==> config.mk <==
export PLATFORM = asap7
export DESIGN_NAME = dac_spi_cfg_seq_flat
export DESIGN_NICKNAME = d
export VERILOG_FILES = /design/src/rtl/dac_spi_cfg_seq_if.sv /design/src/rtl/dac_spi_cfg_seq.sv /design/src/flat_wrapper.sv
export SDC_FILE = /design/constraint.sdc
export NUM_CORES = 1
export LEC_CHECK = 0
export ABC_AREA = 1
export BUFFER_PORTS_ARGS = -buffer_cell BUFx2_ASAP7_75t_R
export CAP_MARGIN = 15
export CORE_UTILIZATION = 50
export CORNER = BC
export DETAILED_ROUTE_END_ITERATION = 12
export MAX_ROUTING_LAYER = M5
export PLACE_DENSITY = 0.73
export SLEW_MARGIN = 20
export SYNTH_ARGS = -nofsm -noshare
export SYNTH_HDL_FRONTEND = slang
export SYNTH_SLANG_ARGS = --single-unit
==> constraint.sdc <==
# times in ps, capacitances in fF
create_clock -name DAC_CLK_120M -period 220 [get_ports DAC_CLK_120M]
set_input_delay 11 -clock DAC_CLK_120M [delete_from_list [all_inputs] [get_ports DAC_CLK_120M]]
set_output_delay 11 -clock DAC_CLK_120M [all_outputs]
set_load 2 [all_outputs]
==> src/rtl/dac_spi_cfg_seq_if.sv <==
// Table-read and 4-wire SPI bus between the DAC configuration sequencer and its peers.
//   TBL_IDX  : table read index (sequencer -> table)
//   TBL_WORD : table entry, registered one cycle after TBL_IDX (table -> sequencer)
//   SPI_CSN  : chip select, active low (sequencer -> DAC)
//   SPI_SCLK : serial clock, idle low (sequencer -> DAC)
//   SPI_SDIO : serial data to the DAC, MSB first (sequencer -> DAC)
//   SPI_SDO  : serial data from the DAC (DAC -> sequencer)
interface dac_spi_cfg_seq_if #(
  parameter int unsigned IDX_W = 5
);
  logic [IDX_W-1:0] TBL_IDX;
  logic [15:0]      TBL_WORD;
  logic             SPI_CSN;
  logic             SPI_SCLK;
  logic             SPI_SDIO;
  logic             SPI_SDO;

  modport master (
    output TBL_IDX, SPI_CSN, SPI_SCLK, SPI_SDIO,
    input  TBL_WORD, SPI_SDO
  );

  modport slave (
    input  TBL_IDX, SPI_CSN, SPI_SCLK, SPI_SDIO,
    output TBL_WORD, SPI_SDO
  );
endinterface

==> src/rtl/dac_spi_cfg_seq.sv <==
// DAC register configuration sequencer: on a rising edge of dac_set it walks an
// external table of N_REGS entries, writes each one over SPI and optionally reads
// it back to verify, retrying up to MAX_RETRY times before flagging an error.
//   DAC_CLK_120M : clock, all logic on posedge
//   SYS_RST      : asynchronous active-high reset
//   dac_set      : start request (rising edge)
//   bus          : table read port and SPI pins (master side)
//   CFG_BUSY     : sequence in progress
//   CFG_DONE     : sticky, all entries written/verified
//   CFG_ERR      : sticky, verify failed after retries
//   ERR_IDX      : failing entry index, valid while CFG_ERR=1
module dac_spi_cfg_seq #(
  parameter int unsigned N_REGS    = 16,
  parameter int unsigned IDX_W     = 5,
  parameter int unsigned CLK_DIV   = 4,
  parameter int unsigned GAP_CYC   = 8,
  parameter int unsigned MAX_RETRY = 2
) (
  input  logic                 DAC_CLK_120M,
  input  logic                 SYS_RST,
  input  logic                 dac_set,
  dac_spi_cfg_seq_if.master    bus,
  output logic                 CFG_BUSY,
  output logic                 CFG_DONE,
  output logic                 CFG_ERR,
  output logic [IDX_W-1:0]     ERR_IDX
);

  localparam int unsigned CNT_MAX = (CLK_DIV > GAP_CYC) ? CLK_DIV : GAP_CYC;
  localparam int unsigned CNT_W   = $clog2(CNT_MAX);
  localparam int unsigned SEG_W   = 6;
  localparam int unsigned RTY_W   = (MAX_RETRY > 0) ? $clog2(MAX_RETRY + 1) : 1;

  localparam logic [CNT_W-1:0] DIV_LAST = CNT_W'(CLK_DIV - 1);
  localparam logic [CNT_W-1:0] GAP_LAST = CNT_W'(GAP_CYC - 1);
  localparam logic [IDX_W-1:0] LAST_IDX = IDX_W'(N_REGS - 1);
  localparam logic [RTY_W-1:0] RTY_MAX  = RTY_W'(MAX_RETRY);
  // Segment 0 = setup, 1..32 = SCLK half periods (odd low, even high), 33 = hold.
  localparam logic [SEG_W-1:0] SEG_HOLD = SEG_W'(33);
  localparam logic [SEG_W-1:0] SEG_LAST_HALF = SEG_W'(32);

  typedef enum logic [3:0] {
    S_IDLE, S_FETCH, S_WR, S_GAP_W, S_RD, S_GAP_R, S_CHECK, S_NEXT, S_DONE, S_ERROR
  } state_t;

  state_t           state, state_nxt;
  logic [CNT_W-1:0] cnt, cnt_nxt;
  logic [SEG_W-1:0] seg, seg_nxt;
  logic [RTY_W-1:0] retry, retry_nxt;
  logic             dac_set_d;
  logic             ent_vfy, ent_vfy_nxt;
  logic [6:0]       ent_addr, ent_addr_nxt;
  logic [7:0]       ent_data, ent_data_nxt;
  logic [7:0]       rd_sh, rd_sh_nxt;
  logic [IDX_W-1:0] tbl_idx, tbl_idx_nxt;
  logic             csn, csn_nxt;
  logic             sclk, sclk_nxt;
  logic             sdio, sdio_nxt;
  logic             busy, busy_nxt;
  logic             done, done_nxt;
  logic             err, err_nxt;
  logic [IDX_W-1:0] err_idx, err_idx_nxt;

  logic             start_c;
  logic             is_rd_c;
  logic [15:0]      frame_c;
  logic [SEG_W-1:0] seg_inc_c;
  logic [3:0]       bit_c;

  assign start_c   = dac_set & ~dac_set_d;
  assign is_rd_c   = (state == S_RD);
  assign frame_c   = {is_rd_c, ent_addr, is_rd_c ? 8'h00 : ent_data};
  assign seg_inc_c = seg + SEG_W'(1);
  assign bit_c     = 4'((seg_inc_c - SEG_W'(1)) >> 1);

  // Next-state and next-output logic.
  always_comb begin
    state_nxt    = state;
    cnt_nxt      = cnt;
    seg_nxt      = seg;
    retry_nxt    = retry;
    ent_vfy_nxt  = ent_vfy;
    ent_addr_nxt = ent_addr;
    ent_data_nxt = ent_data;
    rd_sh_nxt    = rd_sh;
    tbl_idx_nxt  = tbl_idx;
    csn_nxt      = csn;
    sclk_nxt     = sclk;
    sdio_nxt     = sdio;
    busy_nxt     = busy;
    done_nxt     = done;
    err_nxt      = err;
    err_idx_nxt  = err_idx;

    case (state)
      S_IDLE, S_DONE, S_ERROR: begin
        if (start_c) begin
          state_nxt   = S_FETCH;
          cnt_nxt     = '0;
          retry_nxt   = '0;
          tbl_idx_nxt = '0;
          busy_nxt    = 1'b1;
          done_nxt    = 1'b0;
          err_nxt     = 1'b0;
        end
      end

      // First cycle lets the table register the new index; the word is captured on the second.
      S_FETCH: begin
        if (cnt == '0) begin
          cnt_nxt = CNT_W'(1);
        end else begin
          ent_vfy_nxt  = bus.TBL_WORD[15];
          ent_addr_nxt = bus.TBL_WORD[14:8];
          ent_data_nxt = bus.TBL_WORD[7:0];
          state_nxt    = S_WR;
          cnt_nxt      = '0;
          seg_nxt      = '0;
          csn_nxt      = 1'b0;
          sclk_nxt     = 1'b0;
          sdio_nxt     = 1'b0;
        end
      end

      // Frame engine: each segment lasts CLK_DIV cycles.
      S_WR, S_RD: begin
        if (cnt != DIV_LAST) begin
          cnt_nxt = cnt + CNT_W'(1);
        end else begin
          cnt_nxt = '0;
          if (seg == SEG_HOLD) begin
            state_nxt = is_rd_c ? S_GAP_R : S_GAP_W;
            seg_nxt   = '0;
            csn_nxt   = 1'b1;
            sclk_nxt  = 1'b0;
            sdio_nxt  = 1'b0;
          end else begin
            seg_nxt  = seg_inc_c;
            sclk_nxt = (seg_inc_c <= SEG_LAST_HALF) && !seg_inc_c[0];
            if (seg_inc_c[0] && (seg_inc_c < SEG_LAST_HALF)) begin
              sdio_nxt = frame_c[4'd15 - bit_c];
            end
            // Capture read data on the edge that raises SCLK for bits 7..0.
            if (is_rd_c && !seg_inc_c[0] && (seg_inc_c <= SEG_LAST_HALF) && (bit_c >= 4'd8)) begin
              rd_sh_nxt = {rd_sh[6:0], bus.SPI_SDO};
            end
          end
        end
      end

      S_GAP_W: begin
        if (cnt != GAP_LAST) begin
          cnt_nxt = cnt + CNT_W'(1);
        end else begin
          cnt_nxt = '0;
          if (ent_vfy) begin
            state_nxt = S_RD;
            seg_nxt   = '0;
            csn_nxt   = 1'b0;
            sclk_nxt  = 1'b0;
            sdio_nxt  = 1'b1;
          end else begin
            state_nxt = S_NEXT;
          end
        end
      end

      S_GAP_R: begin
        if (cnt != GAP_LAST) begin
          cnt_nxt = cnt + CNT_W'(1);
        end else begin
          cnt_nxt   = '0;
          state_nxt = S_CHECK;
        end
      end

      // Retry reuses the latched entry without a re-fetch.
      S_CHECK: begin
        if (rd_sh == ent_data) begin
          state_nxt = S_NEXT;
        end else if (retry < RTY_MAX) begin
          retry_nxt = retry + RTY_W'(1);
          state_nxt = S_WR;
          cnt_nxt   = '0;
          seg_nxt   = '0;
          csn_nxt   = 1'b0;
          sclk_nxt  = 1'b0;
          sdio_nxt  = 1'b0;
        end else begin
          state_nxt   = S_ERROR;
          err_nxt     = 1'b1;
          err_idx_nxt = tbl_idx;
          busy_nxt    = 1'b0;
        end
      end

      S_NEXT: begin
        retry_nxt = '0;
        if (tbl_idx == LAST_IDX) begin
          state_nxt = S_DONE;
          done_nxt  = 1'b1;
          busy_nxt  = 1'b0;
        end else begin
          tbl_idx_nxt = tbl_idx + IDX_W'(1);
          cnt_nxt     = '0;
          state_nxt   = S_FETCH;
        end
      end

      default: state_nxt = S_IDLE;
    endcase
  end

  // State and output registers.
  always_ff @(posedge DAC_CLK_120M or posedge SYS_RST) begin
    if (SYS_RST) begin
      state     <= S_IDLE;
      cnt       <= '0;
      seg       <= '0;
      retry     <= '0;
      dac_set_d <= 1'b0;
      ent_vfy   <= 1'b0;
      ent_addr  <= '0;
      ent_data  <= '0;
      rd_sh     <= '0;
      tbl_idx   <= '0;
      csn       <= 1'b1;
      sclk      <= 1'b0;
      sdio      <= 1'b0;
      busy      <= 1'b0;
      done      <= 1'b0;
      err       <= 1'b0;
      err_idx   <= '0;
    end else begin
      state     <= state_nxt;
      cnt       <= cnt_nxt;
      seg       <= seg_nxt;
      retry     <= retry_nxt;
      dac_set_d <= dac_set;
      ent_vfy   <= ent_vfy_nxt;
      ent_addr  <= ent_addr_nxt;
      ent_data  <= ent_data_nxt;
      rd_sh     <= rd_sh_nxt;
      tbl_idx   <= tbl_idx_nxt;
      csn       <= csn_nxt;
      sclk      <= sclk_nxt;
      sdio      <= sdio_nxt;
      busy      <= busy_nxt;
      done      <= done_nxt;
      err       <= err_nxt;
      err_idx   <= err_idx_nxt;
    end
  end

  assign bus.TBL_IDX  = tbl_idx;
  assign bus.SPI_CSN  = csn;
  assign bus.SPI_SCLK = sclk;
  assign bus.SPI_SDIO = sdio;
  assign CFG_BUSY     = busy;
  assign CFG_DONE     = done;
  assign CFG_ERR      = err;
  assign ERR_IDX      = err_idx;

endmodule

==> src/flat_wrapper.sv <==
// flat-port wrapper written by rule: the top's interface ports become plain ports
module dac_spi_cfg_seq_flat 
#(
  parameter int unsigned N_REGS    = 16,
  parameter int unsigned IDX_W     = 5,
  parameter int unsigned CLK_DIV   = 4,
  parameter int unsigned GAP_CYC   = 8,
  parameter int unsigned MAX_RETRY = 2
)
  (DAC_CLK_120M, SYS_RST, dac_set, CFG_BUSY, CFG_DONE, CFG_ERR, ERR_IDX, bus_TBL_IDX, bus_SPI_CSN, bus_SPI_SCLK, bus_SPI_SDIO, bus_TBL_WORD, bus_SPI_SDO);
  dac_spi_cfg_seq_if #(.IDX_W(IDX_W)) bus_i ();
  input  logic DAC_CLK_120M;
  input  logic SYS_RST;
  input  logic dac_set;
  output logic CFG_BUSY;
  output logic CFG_DONE;
  output logic CFG_ERR;
  output logic [IDX_W-1:0] ERR_IDX;
  output wire logic [$bits(bus_i.TBL_IDX)-1:0] bus_TBL_IDX;
  output wire logic [$bits(bus_i.SPI_CSN)-1:0] bus_SPI_CSN;
  output wire logic [$bits(bus_i.SPI_SCLK)-1:0] bus_SPI_SCLK;
  output wire logic [$bits(bus_i.SPI_SDIO)-1:0] bus_SPI_SDIO;
  input wire logic [$bits(bus_i.TBL_WORD)-1:0] bus_TBL_WORD;
  input wire logic [$bits(bus_i.SPI_SDO)-1:0] bus_SPI_SDO;
  assign bus_TBL_IDX = bus_i.TBL_IDX;
  assign bus_SPI_CSN = bus_i.SPI_CSN;
  assign bus_SPI_SCLK = bus_i.SPI_SCLK;
  assign bus_SPI_SDIO = bus_i.SPI_SDIO;
  assign bus_i.TBL_WORD = bus_TBL_WORD;
  assign bus_i.SPI_SDO = bus_SPI_SDO;
  dac_spi_cfg_seq #(.N_REGS(N_REGS), .IDX_W(IDX_W), .CLK_DIV(CLK_DIV), .GAP_CYC(GAP_CYC), .MAX_RETRY(MAX_RETRY)) u_core (.DAC_CLK_120M(DAC_CLK_120M), .SYS_RST(SYS_RST), .dac_set(dac_set), .bus(bus_i), .CFG_BUSY(CFG_BUSY), .CFG_DONE(CFG_DONE), .CFG_ERR(CFG_ERR), .ERR_IDX(ERR_IDX));
endmodule
After elaboration in Yosys (flattened, before gate mapping) --
Index checks and enable logic that the tools add are counted.
Operators by class: add/subtract/negate cells 6, $mul 0, div/mod/pow operators 0, $lt $le $gt $ge 5, equality and inequality tests 27, shift operators 0, mux-type cells 66, bitwise logic cells 7, reduce and logical (&&, ||, !) cells 29
Operators with widths (number):
- 6-bit two-way mux | 7
- 4-bit two-way mux | 9
- 4-bit case mux with 7 select lines | 1
- 1-bit two-way mux | 24
- 6-bit case mux with 4 select lines | 1
- 3-bit two-way mux | 7
- 3-bit case mux with 6 select lines | 1
- 4-bit by 3-bit == test with 1-bit output (second input constant) | 4
- 8-bit AND reduction | 2
- 2-bit != test (second input constant) | 7
- 1-bit case mux with 4 select lines | 3
- 4-bit AND reduction | 3
- 5-bit two-way mux | 2
- 2-bit by 1-bit != test with 1-bit output (second input constant) | 5
- 5-bit case mux with 2 select lines | 1
- 5-bit AND reduction | 2
- 3-bit AND reduction | 3
- 4-bit by 2-bit == test with 1-bit output (second input constant) | 2
- 4-bit == test (second input constant) | 2
- 8-bit == test | 1
- 2-bit two-way mux | 4
- 8-bit two-way mux | 1
- 7-bit AND reduction | 1
- 6-bit by 1-bit adder with 6-bit output (second input constant) | 1
- 34 further kinds | 46
Storage, ports and cells: flip-flop bits (word level) 56, bits in latches 0, memory bits (writable) 0, ROM bits 0, input bits 20, output and inout bits 16, word-level logic and storage cells 157, memories kept 0

Depth between registers and ports, before layout --
Gate-level depths: netlist of the first run.
depth in word-level cells 9, gate-level depth with buffers 11, depth with buffers taken out 10

Worst setup path before layout of the first run --
Ideal clock, no wire load.
path type reg-to-reg, start register u_core.state[2], end register u_core.csn (netlist: u_core.bus.SPI_CSN), setup time 15.1 ps, data arrival time 199.4 ps, setup slack 5.5 ps, cell stages (with the launch flop) 9, path buffers 0, clock period less this slack 214.5 ps, cell sequence DFFASRHQNx1 > INVx2 > NAND2x2 > AO21x2 > OAI21x1 > NOR2x2 > NAND2x2 > NOR2x1 > AOI21x1
On the way: longest elaborated chain between the ends 4
Ends and longest elaborated chain:
- start: declaration | line dac_spi_cfg_seq.sv:46 | state_t state, state_nxt;
- start signal: assignment | line dac_spi_cfg_seq.sv:235 | state <= state_nxt;
- 4-bit by 2-bit == test with 1-bit output or 4-bit by 3-bit == test with 1-bit output (tied branches) | line dac_spi_cfg_seq.sv:95 | case (state)
- 2-bit OR reduction | line dac_spi_cfg_seq.sv:95
- 2-bit by 1-bit != test with 1-bit output (no source line) (tied with other cells)
- 8-bit AND reduction (no source line)
- end signal: assignment | line dac_spi_cfg_seq.sv:245 | csn <= csn_nxt;
- end: declaration | line dac_spi_cfg_seq.sv:56 | logic csn, csn_nxt;
Parallel ways exist; a longest one is shown, timed or not. A chain may end at the register's enable or synchronous reset.

Worst setup path after layout of the first run --
start register u_core.state[3], end register u_core.state[2]
On the way: longest elaborated chain between the ends 5
Ends and longest elaborated chain:
- 4-bit by 3-bit == test with 1-bit output | line dac_spi_cfg_seq.sv:71, dac_spi_cfg_seq.sv:95
- 3-bit two-way mux | line dac_spi_cfg_seq.sv:132 | state_nxt = is_rd_c ? S_GAP_R : S_GAP_W;
- 4-bit two-way mux | line dac_spi_cfg_seq.sv:131 | if (seg == SEG_HOLD) begin
- 4-bit two-way mux | line dac_spi_cfg_seq.sv:127 | if (cnt != DIV_LAST) begin
- 4-bit case mux with 7 select lines | line dac_spi_cfg_seq.sv:95
Parallel ways exist; a longest one is shown, timed or not. The select of a mux whose other input is x is not followed.

==> results of run 1 <==
[area by class of cell]
class | instances | area, um2 | share of cell area, %
Clock inverter | 1 | 0.102 | 0.156
Inverter | 57 | 2.67 | 4.07
Clock buffer | 7 | 0.773 | 1.18
Tap cell | 74 | 2.16 | 3.29
Multi-Input combinational cell | 256 | 27.0 | 41.2
Timing Repair Buffer | 119 | 9.19 | 14.0
Tie cell | 56 | 2.45 | 3.73
Sequential cell | 56 | 21.2 | 32.4
[logic make-up after synthesis]
logic type,synth area share [%]
and+or+nand+nor,25.4
AOI/OAI and AO/OA,22.3
xor gates and xnor gates,4.03
buffers and inverters,7.08
other,0.0846
DFF,41.1
[worst max-delay path: cells and delay by family, from the launching register on]
kind                   cells  cell delay, ps
buffers and inverters      3              51
AOI/OAI and AO/OA          3              52
and+or+nand+nor            3              40
DFF                        1              49
[routing by layer]
metal	global-route usage, %	share of wire [%]	vias to the layer above	wire length [um]
M7	-	0	-	0
M6	-	0	0	0
M5	1.74	2.0	0	19
M4	1.92	5.4	23	52
M3	19.0	55	132	530
M2	17.9	38	2096	363
M1	-	-	1495	-
[worst min-delay path by stage]
stage	start	endpoint	slack, ps	cells after the start
2_1_floorplan	dac_set	u_core.dac_set_d	1	0
3_3_place_gp	dac_set	u_core.dac_set_d	13	1
3_5_place_dp	dac_set	u_core.dac_set_d	14	1
4_1_cts	bus_TBL_WORD[15]	u_core.ent_vfy	0.08	4
5_1_grt	bus_SPI_SDO	u_core.rd_sh[0]	4	6
6_report	bus_SPI_SDO	u_core.rd_sh[0]	5	6
[state kept, by name (all words and copies together) (netlist names)]
name,cells
u_core.ent_data,8
u_core.bus.SPI_CSN,1
u_core.state,4
u_core.bus.TBL_IDX,5
u_core.ERR_IDX,5
u_core.ent_vfy,1
u_core.bus.SPI_SDIO,1
u_core.cnt,3
u_core.seg,6
u_core.rd_sh,8
u_core.CFG_BUSY,1
u_core.CFG_ERR,1
u_core.ent_addr,7
u_core.dac_set_d,1
u_core.bus.SPI_SCLK,1
u_core.CFG_DONE,1
u_core.retry,2
[where the power goes]
group	internal (mW)	total (mW)	switching [mW]
Combinational	0.574	1.26	0.683
Clock	0.0877	0.218	0.130
Sequential	0.476	0.590	0.113
Total	1.14	2.06	0.927
[through the flow]
step                hold WS (ps)  utilization (%)  area, um2  std cells  power [mW]
detailed placement          13.6             59.0       59.5        551        1.72
CTS                       0.0811             63.9       64.5        615        2.02
finish                      5.34             65.0       65.6        626        2.06
global route                4.35             65.0       65.6        626        2.14
floorplan                   1.03                -       54.1        435        1.58
global placement            13.4             59.0       59.5        551        1.71
[repair_timing]
item                                    in CTS  in global routing
hold buffers                                54                  3
gates resized for setup                      0                  3
hold endpoints to repair                    34                  3
cloned                                       0                  1
pin swaps                                    0                  2
endpoints found under the setup margin       7                  9
setup buffers                                2                  7
[placed cells by master (no fill, tap or decap)]
cell type and count:
AND2x2 5, AND2x4 2, AND3x1 5, AND3x4 1, AND4x1 2, AND5x1 1
AO21x1 26, AO21x2 1, AO22x1 1, AOI211x1 4, AOI21x1 17, BUFx12 1
BUFx2 97, BUFx3 25, BUFx6f 2, BUFx8 1, DFFASRHQNx1 56, INVx1 49
INVx2 6, INVx4 2, INVx5 1, NAND2x1 62, NAND2x2 8, NOR2x1 36
NOR2x2 4, NOR3x1 2, NOR3x2 1, OA21x2 22, OAI21x1 34, OAI22x1 1
OR2x2 2, OR3x1 2, OR4x1 3, OR5x1 1, TIEHIx1 56, XNOR2x2 3
XOR2x2 10
==> impl_metrics.py, run 1 <==
metrics = {
    "logic_synthesis": {
        "synth_area_um2": 51.7,
        "synthFlopType": "DFFASRHQNx1",
        "ys_seq_elements": 56,
        "ys_seq_area_share_pct": 41.1,
        "synth_top_area_share_pct": 41.1,
        "yosys-top-cells-area": "DFFASRHQNx1, NAND2x1, OAI21x1",
        "ys_types": 34,
        "yosys_warnings": 1,
        "synthCells": 380,
        "synth_area_per_cell_um2": 0.136,
        "synth.largest_area_cell": "DFFASRHQNx1",
        "async_reset_ff_share_pct": 100,
        "synthTopCellsByCount": "NAND2x1, DFFASRHQNx1, INVx1, NOR2x1, OAI21x1",
        "yosysMostFrequentCell": "NAND2x1",
    },
    "critical_path": {
        "critPathRequiredTime_ps": 251,
        "crit_top_cell": "BUFx3",
        "r2r-start": "u_core.state[3]",
        "cp_max_fo": 7,
        "crit_type": "flop to flop",
        "cp-endpoint": "u_core.state[2]",
        "reg2reg_slack_ps": 10,
        "cp-startpoint": "u_core.state[3]",
        "crit_path_end_kind": "flop",
        "worst_setup_path_start_kind": "flop",
        "slowest_stage": "DFFASRHQNx1",
        "max_stage_delay_ps": 49,
        "reg2reg_depth": 9,
        "crit_arrival_ps": 241,
        "r2r-end": "u_core.state[2]",
        "cp_cell_sequence": "BUFx6f, BUFx3, NAND2x2, AO21x2, OAI21x1, BUFx3, NOR3x2, NOR2x1, AO21x1",
    },
    "cts": {
        "cts_sinks": 56,
        "cts_tree": "done",
        "cts-root-buf": "BUFx2",
        "htree_levels": 2,
        "clk_latency_ps": 47,
        "cts_inserted_buffers": 5,
        "clk_pin_slew_worst_paths_ps": 40,
        "cts_buffer_depth": 2,
    },
    "layout": {
        "layout.nets": 571,
        "diodes": 0,
        "area_delta_synth_final_pct": 26.9,
        "nFillCells": 546,
        "drive_above_1_share_pct": 35.1,
    },
    "floorplanning": {
        "pin_count": 36,
        "die_w_um": 12.2,
        "start_util_pct": 51.3,
        "rows": 37,
        "die_area_um2": 148,
        "core_um2": 101,
        "fp.dieH_um": 12.2,
    },
    "detailed_routing": {
        "ant_nets": 0,
        "first_pass_iters": 2,
        "wirelength_um": 966,
        "drc": 0,
        "wl_per_cell_um": 1.54,
        "vias": 3746,
        "dr.first_iter.drc_count": 50,
        "vias_per_cell": 5.98,
    },
    "sta": {
        "rsz0062_at_grt": "false",
        "final.setup.tns_ps": 0,
        "drv_slew": 0,
        "tightest_slew_ps": 119,
        "fin_skew_ps": 6.81,
        "finalCritPeriodShare_pct": 95.6,
        "relSlewSlack_pct": 63.0,
        "fin_ws_ps": 9.59,
        "finalSetupViolations": 0,
        "hold_viol": 0,
        "max_freq_mhz": 4750,
        "post-route-min-period_ps": 210,
    },
    "flow_run": {
        "cap_violations": 0,
    },
    "run_status": {
        "status": "finished, final reports clean",
    },
    "power_and_ir_drop": {
        "leakage_nw": 35.0,
        "p_per_area_mw_per_mm2": 31500,
        "irDropWorstVdd_mv": 9.97,
    },
    "grt": {
        "grt_usage_pct": 10.9,
        "grt_pass1_vias": 3651,
        "grt_max_degree": 33,
        "overflow": 0,
        "grt_pass1_wl_um": 1660,
    },
    "placement": {
        "gp_congestion": 0.613,
        "port_buffers": 35,
        "place.detailed.hpwl_um": 699,
        "pre_cts_ws_ps": -3.09,
    },
    "min_path": {
        "hold_path.class": "input pin to flop",
    },
}
Note: power is estimated with default switching activity, not from simulation.
==> inputs of run 2 (changes only) <==
Settings changed: PLACE_DENSITY 0.73 to 0.71.
Clock period 220 ps to 240 ps, I/O delays scaled along.
==> impl_metrics.py, run 2 (synthesis gave the netlist of run 1 again) <==
metrics = {
    "sta": {
        "hold_viol": 0,
        "relSlewSlack_pct": 71.1,
        "drv_slew": 0,
        "fin_ws_ps": 16.3,
        "fin_skew_ps": 5.65,
        "finalSetupViolations": 0,
        "final.setup.tns_ps": 0,
        "max_freq_mhz": 4470,
        "finalCritPeriodShare_pct": 93.2,
        "post-route-min-period_ps": 224,
        "rsz0062_at_grt": "false",
        "tightest_slew_ps": 92.6,
    },
    "detailed_routing": {
        "drc": 0,
        "wirelength_um": 882,
        "vias": 3558,
        "dr.first_iter.drc_count": 70,
        "ant_nets": 0,
        "route.m4.wl_um": 58,
        "wl_per_cell_um": 1.47,
        "first_pass_iters": 4,
        "m2_length_um": 335,
        "wl_m3_um": 466,
        "vias_per_cell": 5.92,
    },
    "power_and_ir_drop": {
        "power_frac_seq_pct": 31.3,
        "p_per_area_mw_per_mm2": 27600,
        "combPwrFrac_pct": 59.0,
        "p_int_uw": 941,
        "switching_share_pct": 46.0,
        "netSwitchingPower_uw": 802,
        "irDropWorstVdd_mv": 10.3,
        "clkPwrFrac_pct": 9.7,
        "leakage_nw": 32.3,
    },
    "run_status": {
        "status": "finished, final reports clean",
    },
    "placement": {
        "place.detailed.hpwl_um": 664,
        "pre_cts_ws_ps": 24.9,
        "placed_cells": 546,
        "port_buffers": 35,
        "postPlaceCellArea_um2": 59.1,
        "gp_congestion": 0.622,
    },
    "layout": {
        "layout.nets": 546,
        "fin_cells": 601,
        "final_cell_mix": "BUFx2, NAND2x1, DFFASRHQNx1, TIEHIx1, INVx1",
        "multiInputGateArea_um2": 26.8,
        "regArea_um2": 21.2,
        "top_regs": "u_core.ent_data x8, u_core.rd_sh x8, u_core.ent_addr x7",
        "design_area_um2": 63.2,
        "nFillCells": 554,
        "drive_above_1_share_pct": 31.9,
        "final_common_cell": "BUFx2",
        "area_delta_synth_final_pct": 22.2,
        "diodes": 0,
    },
    "cts": {
        "cts_tree": "done",
        "cts_inserted_buffers": 5,
        "postCtsSetupBuffers": 0,
        "postCtsResizedCells": 0,
        "clk_latency_ps": 45,
        "hold_buffers": 41,
        "cts_buffer_depth": 2,
        "htree_levels": 2,
        "cts-root-buf": "BUFx2",
        "clk_pin_slew_worst_paths_ps": 37,
        "cts_sinks": 56,
    },
    "grt": {
        "grt_pass1_wl_um": 1530,
        "overflow": 0,
        "grt_pass1_vias": 3449,
        "grt_max_degree": 33,
        "grt_usage_pct": 10.1,
    },
    "critical_path": {
        "crit_arrival_ps": 254,
        "crit_type": "flop to flop",
        "max_stage_delay_ps": 45,
        "slowest_stage": "DFFASRHQNx1",
        "worst_setup_path_start_kind": "flop",
        "timing.critical_path.max_delay_family": "simple AND/OR/NAND/NOR gates",
        "crit_buf_inv": 3,
        "cp_max_fo": 10,
        "cp_cell_sequence": "BUFx3, INVx4, NOR2x2, AND3x4, INVx4, NOR2x2, AOI21x1, NAND2x2, NOR2x1, AOI21x1",
        "reg2reg_slack_ps": 16,
        "critPathRequiredTime_ps": 270,
        "crit_path_end_kind": "flop",
    },
    "floorplanning": {
        "start_util_pct": 51.3,
        "die_area_um2": 148,
        "fp.dieH_um": 12.2,
        "core_um2": 101,
        "pin_count": 36,
        "rows": 37,
        "die_w_um": 12.2,
    },
    "flow_run": {
        "cap_violations": 0,
    },
    "min_path": {
        "hold_path.class": "input pin to flop",
    },
}
==> run 2: cell type report <==
type / count / share of cell area (%)
Clock buffer: 7 / 0.969
Clock inverter: 1 / 0.138
Inverter: 57 / 4.22
Multi-Input combinational cell: 255 / 42.4
Sequential cell: 56 / 33.6
Tap cell: 74 / 3.41
Tie cell: 56 / 3.88
Timing Repair Buffer: 95 / 11.4
==> run 2: metal layers <==
layer / global-route usage (%) / part of all wire, %
M2: 17.3 / 38
M3: 16.8 / 53
M4: 1.87 / 6.6
M5: 1.69 / 2.4
M6: - / 0
M7: - / 0
==> run 2: power groups by stage <==
stage	Sequential, mW	Clock [mW]	Combinational (mW)
floorplan	0.538	0	0.913
global placement	0.556	0	1.01
detailed placement	0.556	0	1.01
CTS	0.547	0.172	1.03
global route	0.555	0.181	1.08
finish	0.546	0.168	1.03
==> run 2: worst paths after layout <==
path | startpoint | end | depth (start not counted)
max reg2reg | u_core.state[3] | u_core.seg[0] | 10
min in group asynchronous | SYS_RST | u_core.bus.TBL_IDX[0] | 4
max | u_core.state[3] | u_core.seg[0] | 10
min | bus_TBL_WORD[5] | u_core.ent_data[5] | 4
min reg2reg | u_core.CFG_DONE | u_core.CFG_DONE | 1
max in group asynchronous | SYS_RST | u_core.bus.SPI_CSN | 5
==> run 2: stage by stage <==
| stage | power [mW] | utilization, % | hold WS, ps |
|---|---|---|---|
| 6_report | 1.74 | 62.7 | 2.08 |
| 5_1_grt | 1.81 | 62.7 | 0.171 |
| 4_1_cts | 1.75 | 62.2 | 0.797 |
| 3_5_place_dp | 1.57 | 58.6 | 14.9 |
| 3_3_place_gp | 1.56 | 58.6 | 14.5 |
| 2_1_floorplan | 1.45 | - | 2.03 |
==> run 2: worst min-delay path: cells and delay by family <==
kind	cells	cell delay (ps)
compound gates	1	16
buf+inv	3	35
==> inputs of run 3 (changes only) <==
Settings changed: CORE_ASPECT_RATIO from default to 2, REMOVE_ABC_BUFFERS from default to 1.
==> impl_metrics.py, run 3 (synthesis gave the netlist of run 1 again) <==
metrics = {
    "detailed_routing": {
        "vias_per_cell": 5.64,
        "wirelength_um": 992,
        "first_pass_iters": 3,
        "wl_per_cell_um": 1.59,
        "vias": 3526,
        "ant_nets": 0,
        "drc": 0,
        "dr.first_iter.drc_count": 31,
    },
    "critical_path": {
        "reg2reg_slack_ps": 16,
        "timing.critical_path.max_delay_family": "simple AND/OR/NAND/NOR gates",
        "crit_arrival_ps": 257,
        "cp_max_fo": 10,
        "cp_cell_sequence": "INVx2, NAND2x2, NOR2x1, OAI21x1, NAND2x1, NOR2x2, NAND2x2, NOR2x1, AOI21x1",
        "max_stage_delay_ps": 67,
        "crit_buf_inv": 1,
        "crit_path_end_kind": "flop",
        "crit_type": "flop to flop",
        "slowest_stage": "DFFASRHQNx1",
        "cp-startpoint": "u_core.state[0]",
        "worst_setup_path_start_kind": "flop",
        "critPathRequiredTime_ps": 273,
        "r2r-start": "u_core.state[0]",
    },
    "sta": {
        "finalCritPeriodShare_pct": 93.3,
        "tightest_slew_ps": 125,
        "max_freq_mhz": 4460,
        "fin_skew_ps": 4.31,
        "drv_slew": 0,
        "relSlewSlack_pct": 61.0,
        "rsz0062_at_grt": "false",
        "post-route-min-period_ps": 224,
        "finalSetupViolations": 0,
        "hold_viol": 0,
        "fin_ws_ps": 16.0,
    },
    "power_and_ir_drop": {
        "p_per_area_mw_per_mm2": 27900,
        "p_total_mw": 1.78,
        "irDropWorstVdd_mv": 6.77,
        "leakage_nw": 32.2,
    },
    "floorplanning": {
        "die_w_um": 9.19,
        "pin_count": 36,
        "start_util_pct": 51.7,
        "core_um2": 100,
        "rows": 52,
        "die_area_um2": 151,
        "fp.dieH_um": 16.4,
    },
    "cts": {
        "postCtsResizedCells": 0,
        "cts-root-buf": "BUFx4",
        "htree_levels": 2,
        "cts_tree": "done",
        "cts_buffer_depth": 2,
        "postCtsSetupBuffers": 0,
        "clk_pin_slew_worst_paths_ps": 24,
        "clk_latency_ps": 45,
        "cts_inserted_buffers": 5,
        "cts_sinks": 56,
    },
    "min_path": {
        "min_from": "bus_TBL_WORD[13]",
        "hold_path.class": "input pin to flop",
    },
    "grt": {
        "grt_pass1_vias": 3548,
        "grt_pass1_wl_um": 1650,
        "grt_usage_pct": 11.2,
        "overflow": 0,
        "grt_max_degree": 33,
    },
    "layout": {
        "drive_above_1_share_pct": 31.1,
        "fin_util_pct": 63.7,
        "fin_cells": 625,
        "area_delta_synth_final_pct": 23.3,
        "diodes": 0,
        "nFillCells": 566,
        "layout.nets": 540,
        "top_regs": "u_core.ent_data x8, u_core.rd_sh x8, u_core.ent_addr x7",
        "final_cell_mix": "BUFx2, NAND2x1, DFFASRHQNx1, TIEHIx1, INVx1",
        "final_common_cell": "BUFx2",
    },
    "placement": {
        "pre_cts_ws_ps": 19.3,
        "gp_congestion": 0.608,
        "port_buffers": 35,
        "place.detailed.hpwl_um": 806,
        "placed_cells": 577,
    },
    "run_status": {
        "status": "finished, final reports clean",
    },
    "flow_run": {
        "cap_violations": 0,
    },
}
## run 3: per-layer routing
metal / track usage (%) / vias up / wire, um
M6: - / 0 / 0
M3: 22.5 / 121 / 626
M2: 14.1 / 1950 / 297
M4: 1.47 / 23 / 35
M5: 2.74 / 0 / 31
M7: - / - / 0
M1: - / 1432 / -
## run 3: worst paths after layout
kind	end	cells past startpoint
max	u_core.bus.SPI_CSN	9
min	u_core.ent_addr[5]	4
max reg2reg	u_core.bus.SPI_CSN	9
min reg2reg	u_core.CFG_DONE	1
max in group asynchronous	u_core.ERR_IDX[3]	4
min in group asynchronous	u_core.ERR_IDX[0]	3
## run 3: what timing repair did
| item | CTS | global route |
|---|---|---|
| endpoints found under the hold margin | 32 | 0 |
| hold buffers | 40 | 0 |
| endpoints found under the setup margin | 0 | 0 |
## run 3: per-stage QoR
step	instance area (um2)	TNS [ps]	hold slack, ps
floorplan	53.1	-108	2.03
global placement	60.0	0	14.1
detailed placement	60.0	0	14.3
CTS	63.7	0	2.23
global route	63.7	0	1.39
finish	63.7	0	2.17
## run 3: where the power goes
part | leakage [nW] | internal, mW | switching [mW]
Clock | 0.620 | 0.0798 | 0.108
Combinational | 25.4 | 0.445 | 0.593
Sequential | 6.18 | 0.437 | 0.113
## run 3: worst min-delay path: stages
cell and delay, ps:
BUFx2 10, BUFx2 12, BUFx2 12, OA21x2 16
## run 3: final cells by class
cell class | count | area (um2) | area share (%)
Clock buffer | 8 | 0.831 | 1.30
Inverter | 57 | 2.67 | 4.19
Multi-Input combinational cell | 255 | 26.8 | 42.0
Sequential cell | 56 | 21.2 | 33.3
Tap cell | 104 | 3.03 | 4.76
Tie cell | 56 | 2.45 | 3.84
Timing Repair Buffer | 89 | 6.75 | 10.6
